==> config.mk <==
export PLATFORM = ihp-sg13g2
export DESIGN_NAME = ov7670_capture_flat
export DESIGN_NICKNAME = d
export VERILOG_FILES = /design/src/rtl/ov7670_capture_if.sv /design/src/rtl/ov7670_capture.sv /design/src/flat_wrapper.sv
export SDC_FILE = /design/constraint.sdc
export NUM_CORES = 1
export LEC_CHECK = 0
export BUFFER_PORTS_ARGS = -buffer_cell sg13g2_buf_2
export CAP_MARGIN = 15
export CORE_MARGIN = 30
export CORE_UTILIZATION = 31
export DETAILED_ROUTE_END_ITERATION = 10
export GPL_ROUTABILITY_DRIVEN = 0
export SYNTH_ARGS = -nofsm -noshare
export SYNTH_HDL_FRONTEND = slang
export SYNTH_SLANG_ARGS = --single-unit
==> constraint.sdc <==
create_clock -name clk -period 1.4 [get_ports clk]
set_clock_uncertainty 0.1 [all_clocks]
set_input_delay 0.07 -clock clk [delete_from_list [all_inputs] [get_ports clk]]
set_output_delay 0.07 -clock clk [all_outputs]
set_load 0.005 [all_outputs]
==> src/rtl/ov7670_capture_if.sv <==
// Frame-buffer write port: single-cycle strobe carrying a word address and a 12-bit pixel.
interface ov7670_capture_if #(
    parameter int unsigned c_nb_img_pxls = 13,
    parameter int unsigned c_nb_buf      = 12
);
    logic                     frame_we;
    logic [c_nb_img_pxls-1:0] frame_wr_addr;
    logic [c_nb_buf-1:0]      frame_wr_pixel;

    modport master (output frame_we, frame_wr_addr, frame_wr_pixel);
    modport slave  (input  frame_we, frame_wr_addr, frame_wr_pixel);
endinterface

==> src/rtl/ov7670_capture.sv <==
// OV7670 capture: synchronizes the camera bus, assembles 2-byte pixels, decimates and writes the frame buffer.
// Optional CAM_LINE_CHECK_EN adds a sticky line_err output flagging lines with a wrong pixel count.
module ov7670_capture #(
    parameter int unsigned c_cam_cols    = 640,
    parameter int unsigned c_cam_rows    = 480,
    parameter int unsigned c_dec_log2    = 3,
    parameter int unsigned c_img_cols    = c_cam_cols >> c_dec_log2,
    parameter int unsigned c_img_rows    = c_cam_rows >> c_dec_log2,
    parameter int unsigned c_img_pxls    = c_img_cols * c_img_rows,
    parameter int unsigned c_nb_img_pxls = 13,
    parameter int unsigned c_nb_buf      = 12
) (
    input  logic                 clk,
    input  logic                 rst,
    input  logic                 cam_pclk,
    input  logic                 cam_vsync,
    input  logic                 cam_href,
    input  logic [7:0]           cam_data,
    input  logic                 rgbmode,
    input  logic                 testmode,
    ov7670_capture_if.master     fb,
    output logic                 frame_done,
    output logic                 capturing
`ifdef CAM_LINE_CHECK_EN
    ,
    output logic                 line_err
`endif
);
    // One spare bit so overlong lines/frames saturate well above the active limits
    localparam int unsigned c_nb_col = $clog2(c_cam_cols) + 1;
    localparam int unsigned c_nb_row = $clog2(c_cam_rows) + 1;

    localparam logic [c_nb_col-1:0]      c_col_lim  = c_nb_col'(c_cam_cols);
    localparam logic [c_nb_row-1:0]      c_row_lim  = c_nb_row'(c_cam_rows);
    localparam logic [c_nb_img_pxls-1:0] c_pxl_lim  = c_nb_img_pxls'(c_img_pxls);
    localparam logic [6:0]               c_bar1     = 7'(c_img_cols / 4);
    localparam logic [6:0]               c_bar2     = 7'(c_img_cols / 2);
    localparam logic [6:0]               c_bar3     = 7'((3 * c_img_cols) / 4);

    typedef enum logic [1:0] {IDLE, VSYNC, FRAME} state_t;

    state_t                   state;
    logic                     pclk_s1, pclk_s2, pclk_s3;
    logic                     vsync_s1, vsync_s2, vsync_s3;
    logic                     href_s1, href_s2, href_prev;
    logic [7:0]               data_s1, data_s2;
    logic [7:0]               b0;
    logic                     byte_phase;
    logic                     mode_rgb, mode_test;
    logic [c_nb_col-1:0]      cam_col;
    logic [c_nb_row-1:0]      cam_row;
    logic [c_nb_img_pxls-1:0] wr_cnt;

    logic                     pclk_rise_c, vsync_rise_c, vsync_fall_c, write_c;
    logic [6:0]               out_col_c;
    logic [11:0]              pixel_c;

    // Two-flop synchronizers; the extra pclk/vsync stage is for edge detection
    always_ff @(posedge clk or negedge rst) begin
        if (!rst) begin
            pclk_s1  <= 1'b0; pclk_s2  <= 1'b0; pclk_s3  <= 1'b0;
            vsync_s1 <= 1'b0; vsync_s2 <= 1'b0; vsync_s3 <= 1'b0;
            href_s1  <= 1'b0; href_s2  <= 1'b0;
            data_s1  <= '0;   data_s2  <= '0;
        end else begin
            pclk_s1  <= cam_pclk;  pclk_s2  <= pclk_s1;  pclk_s3  <= pclk_s2;
            vsync_s1 <= cam_vsync; vsync_s2 <= vsync_s1; vsync_s3 <= vsync_s2;
            href_s1  <= cam_href;  href_s2  <= href_s1;
            data_s1  <= cam_data;  data_s2  <= data_s1;
        end
    end

    assign pclk_rise_c  = pclk_s2 & ~pclk_s3;
    assign vsync_rise_c = vsync_s2 & ~vsync_s3;
    assign vsync_fall_c = vsync_s3 & ~vsync_s2;
    assign out_col_c    = 7'(cam_col >> c_dec_log2);

    // Keep one pixel of every 2^dec x 2^dec block while the buffer has room
    assign write_c = (state == FRAME) && pclk_rise_c && href_s2 && byte_phase
                  && (cam_col[c_dec_log2-1:0] == '0) && (cam_row[c_dec_log2-1:0] == '0)
                  && (cam_col < c_col_lim) && (cam_row < c_row_lim) && (wr_cnt < c_pxl_lim);

    // Word formatting; b1 is the byte currently on data_s2
    always_comb begin
        pixel_c = '0;
        if (mode_test) begin
            if (mode_rgb) begin
                if (out_col_c < c_bar1)      pixel_c = 12'hF00;
                else if (out_col_c < c_bar2) pixel_c = 12'h0F0;
                else if (out_col_c < c_bar3) pixel_c = 12'h00F;
                else                         pixel_c = 12'hFFF;
            end else begin
                pixel_c = {4'h0, out_col_c[6:3], 4'h0};
            end
        end else if (mode_rgb) begin
            pixel_c = {b0[3:0], data_s2};
        end else begin
            pixel_c = {4'h0, b0[7:4], 4'h0};
        end
    end

    // Frame FSM, byte assembly and write port
    always_ff @(posedge clk or negedge rst) begin
        if (!rst) begin
            state             <= IDLE;
            fb.frame_we       <= 1'b0;
            fb.frame_wr_addr  <= '0;
            fb.frame_wr_pixel <= '0;
            frame_done        <= 1'b0;
            capturing         <= 1'b0;
            href_prev         <= 1'b0;
            b0                <= '0;
            byte_phase        <= 1'b0;
            mode_rgb          <= 1'b0;
            mode_test         <= 1'b0;
            cam_col           <= '0;
            cam_row           <= '0;
            wr_cnt            <= '0;
`ifdef CAM_LINE_CHECK_EN
            line_err          <= 1'b0;
`endif
        end else begin
            fb.frame_we <= 1'b0;
            frame_done  <= 1'b0;
            case (state)
                IDLE: if (vsync_s2) state <= VSYNC;
                VSYNC: begin
                    if (vsync_fall_c) begin
                        wr_cnt     <= '0;
                        cam_row    <= '0;
                        cam_col    <= '0;
                        byte_phase <= 1'b0;
                        mode_rgb   <= rgbmode;
                        mode_test  <= testmode;
                        capturing  <= 1'b1;
                        state      <= FRAME;
                    end
                end
                FRAME: begin
                    if (vsync_rise_c) begin
                        frame_done <= 1'b1;
                        capturing  <= 1'b0;
                        state      <= VSYNC;
                    end else if (pclk_rise_c) begin
                        if (href_s2) begin
                            if (!byte_phase) begin
                                b0         <= data_s2;
                                byte_phase <= 1'b1;
                            end else begin
                                byte_phase <= 1'b0;
                                if (cam_col != '1) cam_col <= cam_col + 1'b1;
                                if (write_c) begin
                                    fb.frame_we       <= 1'b1;
                                    fb.frame_wr_addr  <= wr_cnt;
                                    fb.frame_wr_pixel <= c_nb_buf'(pixel_c);
                                    wr_cnt            <= wr_cnt + 1'b1;
                                end
                            end
                        end else begin
                            byte_phase <= 1'b0;
                            if (href_prev) begin
                                if (cam_row != '1) cam_row <= cam_row + 1'b1;
                                cam_col <= '0;
`ifdef CAM_LINE_CHECK_EN
                                // cam_col counts completed pixels of this href period
                                if (cam_col != c_col_lim) line_err <= 1'b1;
`endif
                            end
                        end
                    end
                end
                default: state <= IDLE;
            endcase
            if (pclk_rise_c) href_prev <= href_s2;
`ifdef CAM_LINE_CHECK_EN
            if (vsync_fall_c) line_err <= 1'b0;
`endif
        end
    end
endmodule

==> src/flat_wrapper.sv <==
// flat-port wrapper written by rule: the top's interface ports become plain ports
module ov7670_capture_flat 
#(
    parameter int unsigned c_cam_cols    = 640,
    parameter int unsigned c_cam_rows    = 480,
    parameter int unsigned c_dec_log2    = 3,
    parameter int unsigned c_img_cols    = c_cam_cols >> c_dec_log2,
    parameter int unsigned c_img_rows    = c_cam_rows >> c_dec_log2,
    parameter int unsigned c_img_pxls    = c_img_cols * c_img_rows,
    parameter int unsigned c_nb_img_pxls = 13,
    parameter int unsigned c_nb_buf      = 12
)
  (clk, rst, cam_pclk, cam_vsync, cam_href, cam_data, rgbmode, testmode, frame_done, capturing, fb_frame_we, fb_frame_wr_addr, fb_frame_wr_pixel);
  ov7670_capture_if #(.c_nb_img_pxls(c_nb_img_pxls), .c_nb_buf(c_nb_buf)) fb_i ();
  input  logic clk;
  input  logic rst;
  input  logic cam_pclk;
  input  logic cam_vsync;
  input  logic cam_href;
  input  logic [7:0] cam_data;
  input  logic rgbmode;
  input  logic testmode;
  output logic frame_done;
  output logic capturing;
  output wire logic [$bits(fb_i.frame_we)-1:0] fb_frame_we;
  output wire logic [$bits(fb_i.frame_wr_addr)-1:0] fb_frame_wr_addr;
  output wire logic [$bits(fb_i.frame_wr_pixel)-1:0] fb_frame_wr_pixel;
  assign fb_frame_we = fb_i.frame_we;
  assign fb_frame_wr_addr = fb_i.frame_wr_addr;
  assign fb_frame_wr_pixel = fb_i.frame_wr_pixel;
  ov7670_capture #(.c_cam_cols(c_cam_cols), .c_cam_rows(c_cam_rows), .c_dec_log2(c_dec_log2), .c_img_cols(c_img_cols), .c_img_rows(c_img_rows), .c_img_pxls(c_img_pxls), .c_nb_img_pxls(c_nb_img_pxls), .c_nb_buf(c_nb_buf)) u_core (.clk(clk), .rst(rst), .cam_pclk(cam_pclk), .cam_vsync(cam_vsync), .cam_href(cam_href), .cam_data(cam_data), .rgbmode(rgbmode), .testmode(testmode), .fb(fb_i), .frame_done(frame_done), .capturing(capturing));
endmodule
==> results of run 1 <==
-- layer usage --
metal | GRT usage | wire length [um]
Metal5 | 0 | 0
Metal3 | 0.0622 | 6250
Metal2 | 0.104 | 7900
Metal4 | 0 | 372
-- stage by stage --
step                area (um^2)  total power (W)  cells
global placement           8880          0.00459    509
floorplan                  8020          0.00441    409
global route              10200          0.00741    568
detailed placement         8880          0.00460    509
CTS                        9970          0.00723    557
finish                    10200          0.00720    568
-- flip-flops by register name (all words and copies together) (netlist names), 2 cells and up --
name and flops:
u_core.fb.frame_wr_addr 13, u_core.wr_cnt 13, u_core.fb.frame_wr_pixel 12, u_core.cam_col 11
u_core.cam_row 10, u_core.b0 8, u_core.data_s1 8, u_core.data_s2 8
u_core.state 2
-- repair_timing --
action	CTS	global route
gates resized for setup	4	30
hold buffers	14	0
setup endpoints to repair	17	46
pin swaps	4	20
endpoints found under the hold margin	16	0
setup buffers	5	11
-- power groups by stage --
| stage | Combinational, W | Sequential (W) | Clock, W |
|---|---|---|---|
| CTS | 0.000480 | 0.00412 | 0.00263 |
| global placement | 0.000440 | 0.00415 | 0 |
| finish | 0.000501 | 0.00412 | 0.00258 |
| detailed placement | 0.000447 | 0.00415 | 0 |
| floorplan | 0.000276 | 0.00414 | 0 |
| global route | 0.000552 | 0.00413 | 0.00273 |
-- cell families after synthesis --
family	synth area share
DFF	0.611
and+or+nand+nor	0.177
muxes	0.0660
buffers and inverters	0.0294
xor gates and xnor gates	0.0145
AOI/OAI and AO/OA	0.102
-- cell type report --
type	instances	area [um^2]	area share
repair buffers	147	1390	0.136
clock inverters	12	65.3	0.00642
inverters	13	72.6	0.00713
flip-flops and latches	100	4910	0.483
clock buffers	17	749	0.0736
multi-input cells	279	2990	0.294
-- placed cells by master (no fill, tap or decap), types with 2 or more instances in the layout --
cell / count
nor3_2: 9
dlygate4sd3_1: 14
buf_4: 3
and2_1: 13
buf_16: 16
or3_1: 3
buf_2: 58
a22oi_1: 2
inv_1: 24
o21ai_1: 44
nor2_1: 23
buf_8: 5
nand2b_1: 14
and3_1: 4
a21oi_2: 3
nor2b_1: 2
xor2_1: 5
dfrbpq_1: 93
nor4_1: 2
a21o_1: 10
a21oi_1: 24
nand4_1: 11
mux2_2: 2
nor2b_2: 3
nand2_1: 33
nand3_1: 20
xnor2_1: 3
dfrbpq_2: 7
nand3b_1: 3
and4_1: 4
nor3_1: 6
a221oi_1: 2
mux2_1: 27
buf_1: 68
and2_2: 2
-- worst max-delay path: cells and delay by family (launching register included) --
kind | cells | cell delay (ns)
simple gates | 3 | 0.48
flops | 1 | 0.19
compound gates | 3 | 0.32
buf+inv | 2 | 0.20
-- final timing paths --
path / startpoint / to / slack, ns / cells past startpoint
max: u_core.cam_col[8]$_DFFE_PN0P_ / u_core.wr_cnt[4]$_DFFE_PN0P_ / -0.005 / 8
min in group asynchronous: rst / u_core.cam_col[4]$_DFFE_PN0P_ / 0.29 / 2
max in group asynchronous: rst / u_core.fb.frame_wr_pixel[6]$_DFFE_PN0P_ / 0.43 / 4
max reg2reg: u_core.cam_col[8]$_DFFE_PN0P_ / u_core.wr_cnt[4]$_DFFE_PN0P_ / -0.005 / 8
min reg2reg: u_core.data_s1[4]$_DFF_PN0_ / u_core.data_s2[4]$_DFF_PN0_ / 0.09 / 0
min: u_core.data_s1[4]$_DFF_PN0_ / u_core.data_s2[4]$_DFF_PN0_ / 0.09 / 0
==> run metrics, run 1 <==
Mean Syn Cell Area=19.6 um^2; die width=221 um; ANT nets after route=0; post-synthesis sequential area ratio=0.611; Slew HR=0.900; Final Core Density=0.400; CTS tree=done; Synth Warn #=1; Total Routed Length=14500 um; pin count of the biggest net entering global routing=17; net switching power=0.00118 W; area leader, netlist=dfrbpq_1; WL per Instance=25.6 um; crit path capture type=flop; failing checks=fanout limit, setup timing; max-fanout violation count=1; share of the synthesized area in the top cell type=0.611; antenna cells=0; data required time of the worst path=1.48 ns; Port Buffers=42; final worst path period need=1.41 ns; WHS=0.0926 ns; fill count=1525; Synth Register Bits=100; CTS Root Cell=buf_8; Synth area leaders=dfrbpq_1, mux2_1, o21ai_1; RSZ-0062 raised after global routing=true; worst-path maximum fanout=4; total negative slack=-0.00526 ns; Cell Int Power=0.00602 W; syn_nets=424; Core ar.=25500 um^2; Least-Margin Pin Slew=0.250 ns; share of layout cells above drive strength 1=0.197; cell with the most instances after synthesis=dfrbpq_1; Min-Delay Path Class=reg -> reg; global-route wire length before repair=22500 um; 1st-iter DRT viols=182; htree depth=4; Max VDD drop=11.4 mV; share of power burned in registers=0.572; outcome=finished, violations left; vias in the first global route=3506; Pre-antenna DRT Iters=4; initial antenna violation count=0; Logic pwr share=0.070; final period utilization=1.00; pwr/cell area=708 nW/um^2; clock share of power=0.358; CTS buffer count=17; Netlist cell types=32; Final Hold Vio Count=0; Crit-path slowest cell=dfrbpq_2; Max Slew Vio Count=0; Max-Cap Viols=0; via count=3436; Leakage=1030 nW; Initial Util=0.315; total I/O pin count=43; Via-to-Cell Ratio=6.05; Synth Cell Area=8020 um^2; Crit Path Class=reg -> reg; Total GRT Usage=0.0404; top_reg_cell synth=dfrbpq_1; DPL Wire Length=11100 um; Worst-path clk slew=0.03 ns; top cells by count, synth=dfrbpq_1, o21ai_1, nand2_1; Tap Count=0; Max Root-Sink Buffers=2; Critical Path AT=1.48 ns; die area=48800 um^2; Layout Nets=573; die height=221 um; Remaining DRCs=0; CP startpoint kind=flop; post-placement setup slack=-0.114 ns; Worst Slack Setup Final=-0.00526 ns; Largest stage delay, worst path=0.19 ns; Sink Count=100; crit path cell chain=o21ai_1, and4_1, buf_1, a21o_1, nand3_1, buf_2, or3_1, a21oi_2; total grt overflow=0; row cnt=42; clock latency on the worst-skew pair=0.30 ns; Layout area overhead=26.8%; Achievable Freq=712 MHz; post-synthesis cell count=409; Setup-failing EPs final=1; Switching Share=0.164
Power figures use the tool's default switching activity.
==> inputs of run 2 (changes only) <==
Settings changed: CORE_MARGIN 30 to 20, SKIP_CTS_REPAIR_TIMING from default to 1.
==> run metrics, run 2 (same netlist as run 1, synthesis figures left out) <==
outcome=finished, violations left; failing checks=fanout limit; vias in the first global route=3427 (-2.3%); CTS Root Cell=buf_8; DR WL Metal3=6080 um (-2.7%); ANT nets after route=0 (unchanged); via count=3538 (+3.0%); Achievable Freq=718 MHz (+0.87%); Max VDD drop=15.5 mV (+36%); net switching power=0.00119 W (+0.57%); Max Slew Vio Count=0 (unchanged); pwr/cell area=709 nW/um^2 (+0.21%); Port Buffers=42 (unchanged); Max-Cap Viols=0 (unchanged); total grt overflow=0 (unchanged); Min-Delay Path Class=reg -> reg; Total GRT Usage=0.0490 (+0.00859); Setup-failing EPs final=0 (-1); Largest stage delay, worst path=0.26 ns (+0.07 ns); row cnt=41 (-2.4%); die height=201 um (-9.1%); Cell Int Power=0.00602 W (about the same); max-fanout violation count=1 (unchanged); final total power=0.00721 W (about the same); htree depth=4 (unchanged); 1st-iter DRT viols=120 (-34%); Layout area overhead=26.7%; Pre-antenna DRT Iters=4 (unchanged); Final Instance Area=10200 um^2 (-0.12%); initial antenna violation count=0 (unchanged); Initial Util=0.323 (+0.00769); routed length on Metal2=8000 um (+1.2%); CTS tree=done; Leakage=980 nW (-4.5%); Slew HR=0.889 (-0.0110); Switching Share=0.165 (+0.000785); Via-to-Cell Ratio=6.21 (+2.6%); DPL Wire Length=11000 um (-1.5%); Tap Count=0 (unchanged); Least-Margin Pin Slew=0.278 ns (+0.0277 ns); Layout Nets=575 (+0.35%); total I/O pin count=43 (unchanged); share of layout cells above drive strength 1=0.189 (-0.00771); data required time of the worst path=1.47 ns (about the same); reg2reg start=u_core.state[1]$_DFFE_PN0P_; global-route wire length before repair=22400 um (-0.73%); Worst path top cell family by delay=simple AND/OR/NAND/NOR gates; die area=40300 um^2 (-17%); share of power burned in registers=0.573 (about the same); fill count=1510 (-0.98%); RSZ-0062 raised after global routing=true; Metal4 WL post-DR=433 um (+16%); Final Core Density=0.409 (+0.00924); CP bufs+invs=1 (-1); Max Root-Sink Buffers=2 (unchanged); Sink Count=100 (unchanged); die width=201 um (-9.1%); Total Routed Length=14500 um (-0.12%); Regs by FF count=u_core.fb.frame_wr_addr: 13 flops, u_core.wr_cnt: 13 flops, u_core.fb.frame_wr_pixel: 12 flops; most frequent cells in the layout=dfrbpq_1, buf_1, buf_2, o21ai_1, nand2_1; post-placement setup slack=-0.0677 ns (+0.0459 ns); HP Start=u_core.data_s1[4]$_DFF_PN0_; WL per Instance=25.5 um (-0.47%); area post-placement=8850 um^2 (-0.29%); Worst Slack Setup Final=0.00681 ns (+0.0121 ns); antenna cells=0 (unchanged); leading cell type in the layout, fill and taps excluded=dfrbpq_1; Final Instance Count excl. Fillers=570 (+0.35%); Worst-path clk slew=0.03 ns (about the same); Logic pwr share=0.069 (about the same); Core ar.=24800 um^2 (-2.4%); pin count of the biggest net entering global routing=17 (unchanged); final period utilization=0.995 (-0.00862); Crit Path Class=reg -> reg; CTS buffer count=17 (unchanged); crit path cell chain=nor2b_2, nand3_1, a221oi_1, buf_2, nand3_1, xor2_1, nor2_1; final worst path period need=1.39 ns (-0.0121 ns); Remaining DRCs=0 (unchanged); CP Launch Point=u_core.state[1]$_DFFE_PN0P_; clock share of power=0.358 (about the same); CP startpoint kind=flop; Reg area=4920 um^2 (about the same); most frequent CP cell=nand3_1; worst-path maximum fanout=4 (unchanged); Crit-path slowest cell=a221oi_1; placed cell count=510 (+0.20%); Final Hold Vio Count=0 (unchanged); clock latency on the worst-skew pair=0.30 ns (about the same); area of the multi-input gates=2990 um^2 (-0.12%); crit path capture type=flop; Critical Path AT=1.46 ns (-0.02 ns)
## run 2: per-layer routing
metal,track usage,vias to the layer above,share of wire
Metal5,0,-,0
Metal3,0.0770,93,0.42
Metal4,0.000554,0,0.030
Metal1,-,1834,-
Metal2,0.124,1611,0.55
## run 2: power by group through the flow
stage | combinational, W | sequential [W] | clock [W]
after floorplan | 0.000276 | 0.00414 | 0
after global placement | 0.000436 | 0.00415 | 0
after detailed placement | 0.000445 | 0.00416 | 0
after CTS | 0.000449 | 0.00412 | 0.00262
after global routing | 0.000551 | 0.00414 | 0.00272
final | 0.000500 | 0.00413 | 0.00258
## run 2: worst paths after layout
path,endpoint,slack (ns),cells past startpoint
worst min-delay path,u_core.data_s2[4]$_DFF_PN0_,0.09,0
worst max-delay path,u_core.cam_col[7]$_DFFE_PN0P_,0.007,7
worst max register to register,u_core.cam_col[7]$_DFFE_PN0P_,0.007,7
max in group asynchronous,u_core.fb.frame_wr_pixel[1]$_DFFE_PN0P_,0.44,4
worst min register to register,u_core.data_s2[4]$_DFF_PN0_,0.09,0
min in group asynchronous,u_core.href_s2$_DFF_PN0_,0.30,2
## run 2: layout make-up
type,count,area share
Clock inverter,12,0.00643
Sequential cell,100,0.484
Timing Repair Buffer,149,0.135
Clock buffer,17,0.0737
Inverter,13,0.00696
Multi-Input combinational cell,279,0.294
## run 2: stage by stage
stage / hold WS (ns) / setup TNS (ns)
floorplan: 0.00223 / -0.245
global placement: 0.0621 / -0.0586
detailed placement: 0.0616 / -0.510
CTS: -0.257 / -0.775
global route: 0.0964 / -0.707
finish: 0.0903 / 0
==> inputs of run 3 (changes only) <==
Settings changed: CORE_UTILIZATION 31 to 40, REMOVE_ABC_BUFFERS from default to 1.
==> run metrics, run 3 (same netlist as run 1, synthesis figures left out) <==
outcome=finished, violations left; failing checks=fanout limit; ANT nets after route=0 (unchanged); data required time of the worst path=1.48 ns (about the same); Sink Count=100 (unchanged); WL per Instance=25.2 um (-1.0%); Regs by FF count=u_core.fb.frame_wr_addr: 13 flops, u_core.wr_cnt: 13 flops, u_core.fb.frame_wr_pixel: 12 flops; Slew HR=0.903 (+0.0134); routed length on Metal2=7990 um (about the same); Max VDD drop=16.5 mV (+6.0%); clock latency on the worst-skew pair=0.30 ns (about the same); Worst-path clk slew=0.03 ns (about the same); Worst path top cell family by delay=simple AND/OR/NAND/NOR gates; fill count=1034 (-32%); Max Root-Sink Buffers=2 (unchanged); final period utilization=0.997 (+0.00197); max-fanout violation count=1 (unchanged); Tap Count=0 (unchanged); worst hold endpoint=u_core.vsync_s2$_DFF_PN0_; Worst R2R Path Depth=7 (unchanged); Via-to-Cell Ratio=6.04 (-2.7%); final total power=0.00722 W (+0.14%); Layout area overhead=28.4%; antenna cells=0 (unchanged); Largest stage delay, worst path=0.23 ns (-0.03 ns); Total Routed Length=14700 um (+1.2%); RSZ-0062 raised after global routing=true; Final Instance Count excl. Fillers=583 (+2.3%); worst-path maximum fanout=4 (unchanged); total negative slack=0 ns (unchanged); GR peak layer=Metal2; post-placement setup slack=-0.0235 ns (+0.0442 ns); global-route wire length before repair=22800 um (+2.2%); CTS buffer count=17 (unchanged); Max-Cap Viols=0 (unchanged); htree depth=4 (unchanged); Max Slew Vio Count=0 (unchanged); Layout Nets=588 (+2.3%); hold path cells=0 (unchanged); placed cell count=531 (+4.1%); HP Start=u_core.vsync_s1$_DFF_PN0_; crit path cell chain=nor2b_2, nand3_1, a221oi_1, buf_2, nand4_1, xnor2_1, nor2_1; Metal3 usage=0.0956 (+0.0187); die height=182 um (-9.6%); Initial Util=0.418 (+0.0949); pwr/cell area=701 nW/um^2 (-1.2%); reg2reg end=u_core.cam_col[8]$_DFFE_PN0P_; CP startpoint kind=flop; reg2reg start=u_core.state[1]$_DFFE_PN0P_; Crit-path slowest cell=a221oi_1; Reg area=4910 um^2 (-0.18%); DR WL Metal3=6410 um (+5.3%); final worst path period need=1.40 ns (+0.00275 ns); total I/O pin count=43 (unchanged); Crit Path Class=reg -> reg; 1st-iter DRT viols=124 (+3.3%); Metal4 WL post-DR=291 um (-33%); crit path capture type=flop; Final Core Density=0.536 (+0.127); Worst Slack Setup Final=0.00406 ns (-0.00275 ns); Least-Margin Pin Slew=0.244 ns (-0.0335 ns); Remaining DRCs=0 (unchanged); via count=3520 (-0.51%); initial antenna violation count=0 (unchanged); Worst R2R Setup Slack=0.004 ns (about the same); row cnt=36 (-12%); Metal4 Use GR=0 (-0.000554); Final Hold Vio Count=0 (unchanged); Setup-failing EPs final=0 (unchanged); share of layout cells above drive strength 1=0.189 (-0.000794); die width=182 um (-9.6%); CP bufs+invs=1 (unchanged); Critical Path AT=1.48 ns (+0.02 ns); Port Buffers=42 (unchanged); CTS Root Cell=buf_8; Achievable Freq=716 MHz (-0.20%); leading cell type in the layout, fill and taps excluded=dfrbpq_1; area of the multi-input gates=2980 um^2 (-0.36%); Min-Delay Path Class=reg -> reg; Total GRT Usage=0.0598 (+0.0108); pin count of the biggest net entering global routing=17 (unchanged); total grt overflow=0 (unchanged); CTS tree=done; Pre-antenna DRT Iters=4 (unchanged); Core ar.=19200 um^2 (-23%); most frequent cells in the layout=dfrbpq_1, buf_1, buf_2, o21ai_1, nand2_1; DPL Wire Length=11000 um (+0.60%); GR Util Metal2=0.150 (+0.0264); Leakage=628 nW (-36%); die area=33000 um^2 (-18%); vias in the first global route=3574 (+4.3%)
## run 3: cell count changes in the layout (fill, tap and decap cells not counted), sizes merged
| cell | delta |
|---|---|
| buf | +13 |
## run 3: layer usage
layer | up-vias | share of wire
Metal3 | 49 | 0.44
Metal4 | 0 | 0.020
Metal5 | - | 0
Metal2 | 1616 | 0.54
Metal1 | 1855 | -
## run 3: worst register-to-register path, stage delays in order, from the launching register on
cell and delay, ns:
dfrbpq_2 0.20, nor2b_2 0.13, nand3_1 0.17, a221oi_1 0.23
buf_2 0.14, nand4_1 0.14, xnor2_1 0.13, nor2_1 0.06
## run 3: power breakdown
group          total, W  switching (W)  internal, W
Combinational  0.000507       0.000255     0.000253
Sequential      0.00412      0.0000767      0.00405
Clock           0.00259       0.000853      0.00174
## run 3: final cells by class
| class | instances | share of cell area |
|---|---|---|
| repair buffers | 162 | 0.149 |
| multi-input cells | 279 | 0.289 |
| clock inverters | 12 | 0.00634 |
| inverters | 13 | 0.00687 |
| flip-flops and latches | 100 | 0.476 |
| clock buffers | 17 | 0.0728 |
## run 3: worst max-delay path by stage
stage                     depth (start not counted)  slack [ns]                                      to                           from
after floorplan                                   5       -1.01            u_core.wr_cnt[2]$_DFFE_PN0P_  u_core.cam_col[7]$_DFFE_PN0P_
after global placement                            8      -0.007  u_core.fb.frame_wr_addr[1]$_DFFE_PN0P_    u_core.state[1]$_DFFE_PN0P_
after detailed placement                          8       -0.02           u_core.cam_row[8]$_DFFE_PN0P_      u_core.vsync_s2$_DFF_PN0_
after CTS                                         8       -0.04           u_core.cam_row[8]$_DFFE_PN0P_      u_core.vsync_s2$_DFF_PN0_
after global routing                              8       -0.03            u_core.wr_cnt[4]$_DFFE_PN0P_  u_core.cam_col[8]$_DFFE_PN0P_
final                                             7       0.004           u_core.cam_col[8]$_DFFE_PN0P_    u_core.state[1]$_DFFE_PN0P_
## run 3: metrics by stage
stage / cell area [um^2] / hold slack [ns]
CTS: 9870 / -0.256
detailed placement: 9050 / 0.0612
global route: 10300 / 0.0944
floorplan: 7860 / 0.00223
global placement: 9050 / 0.0617
finish: 10300 / 0.0935
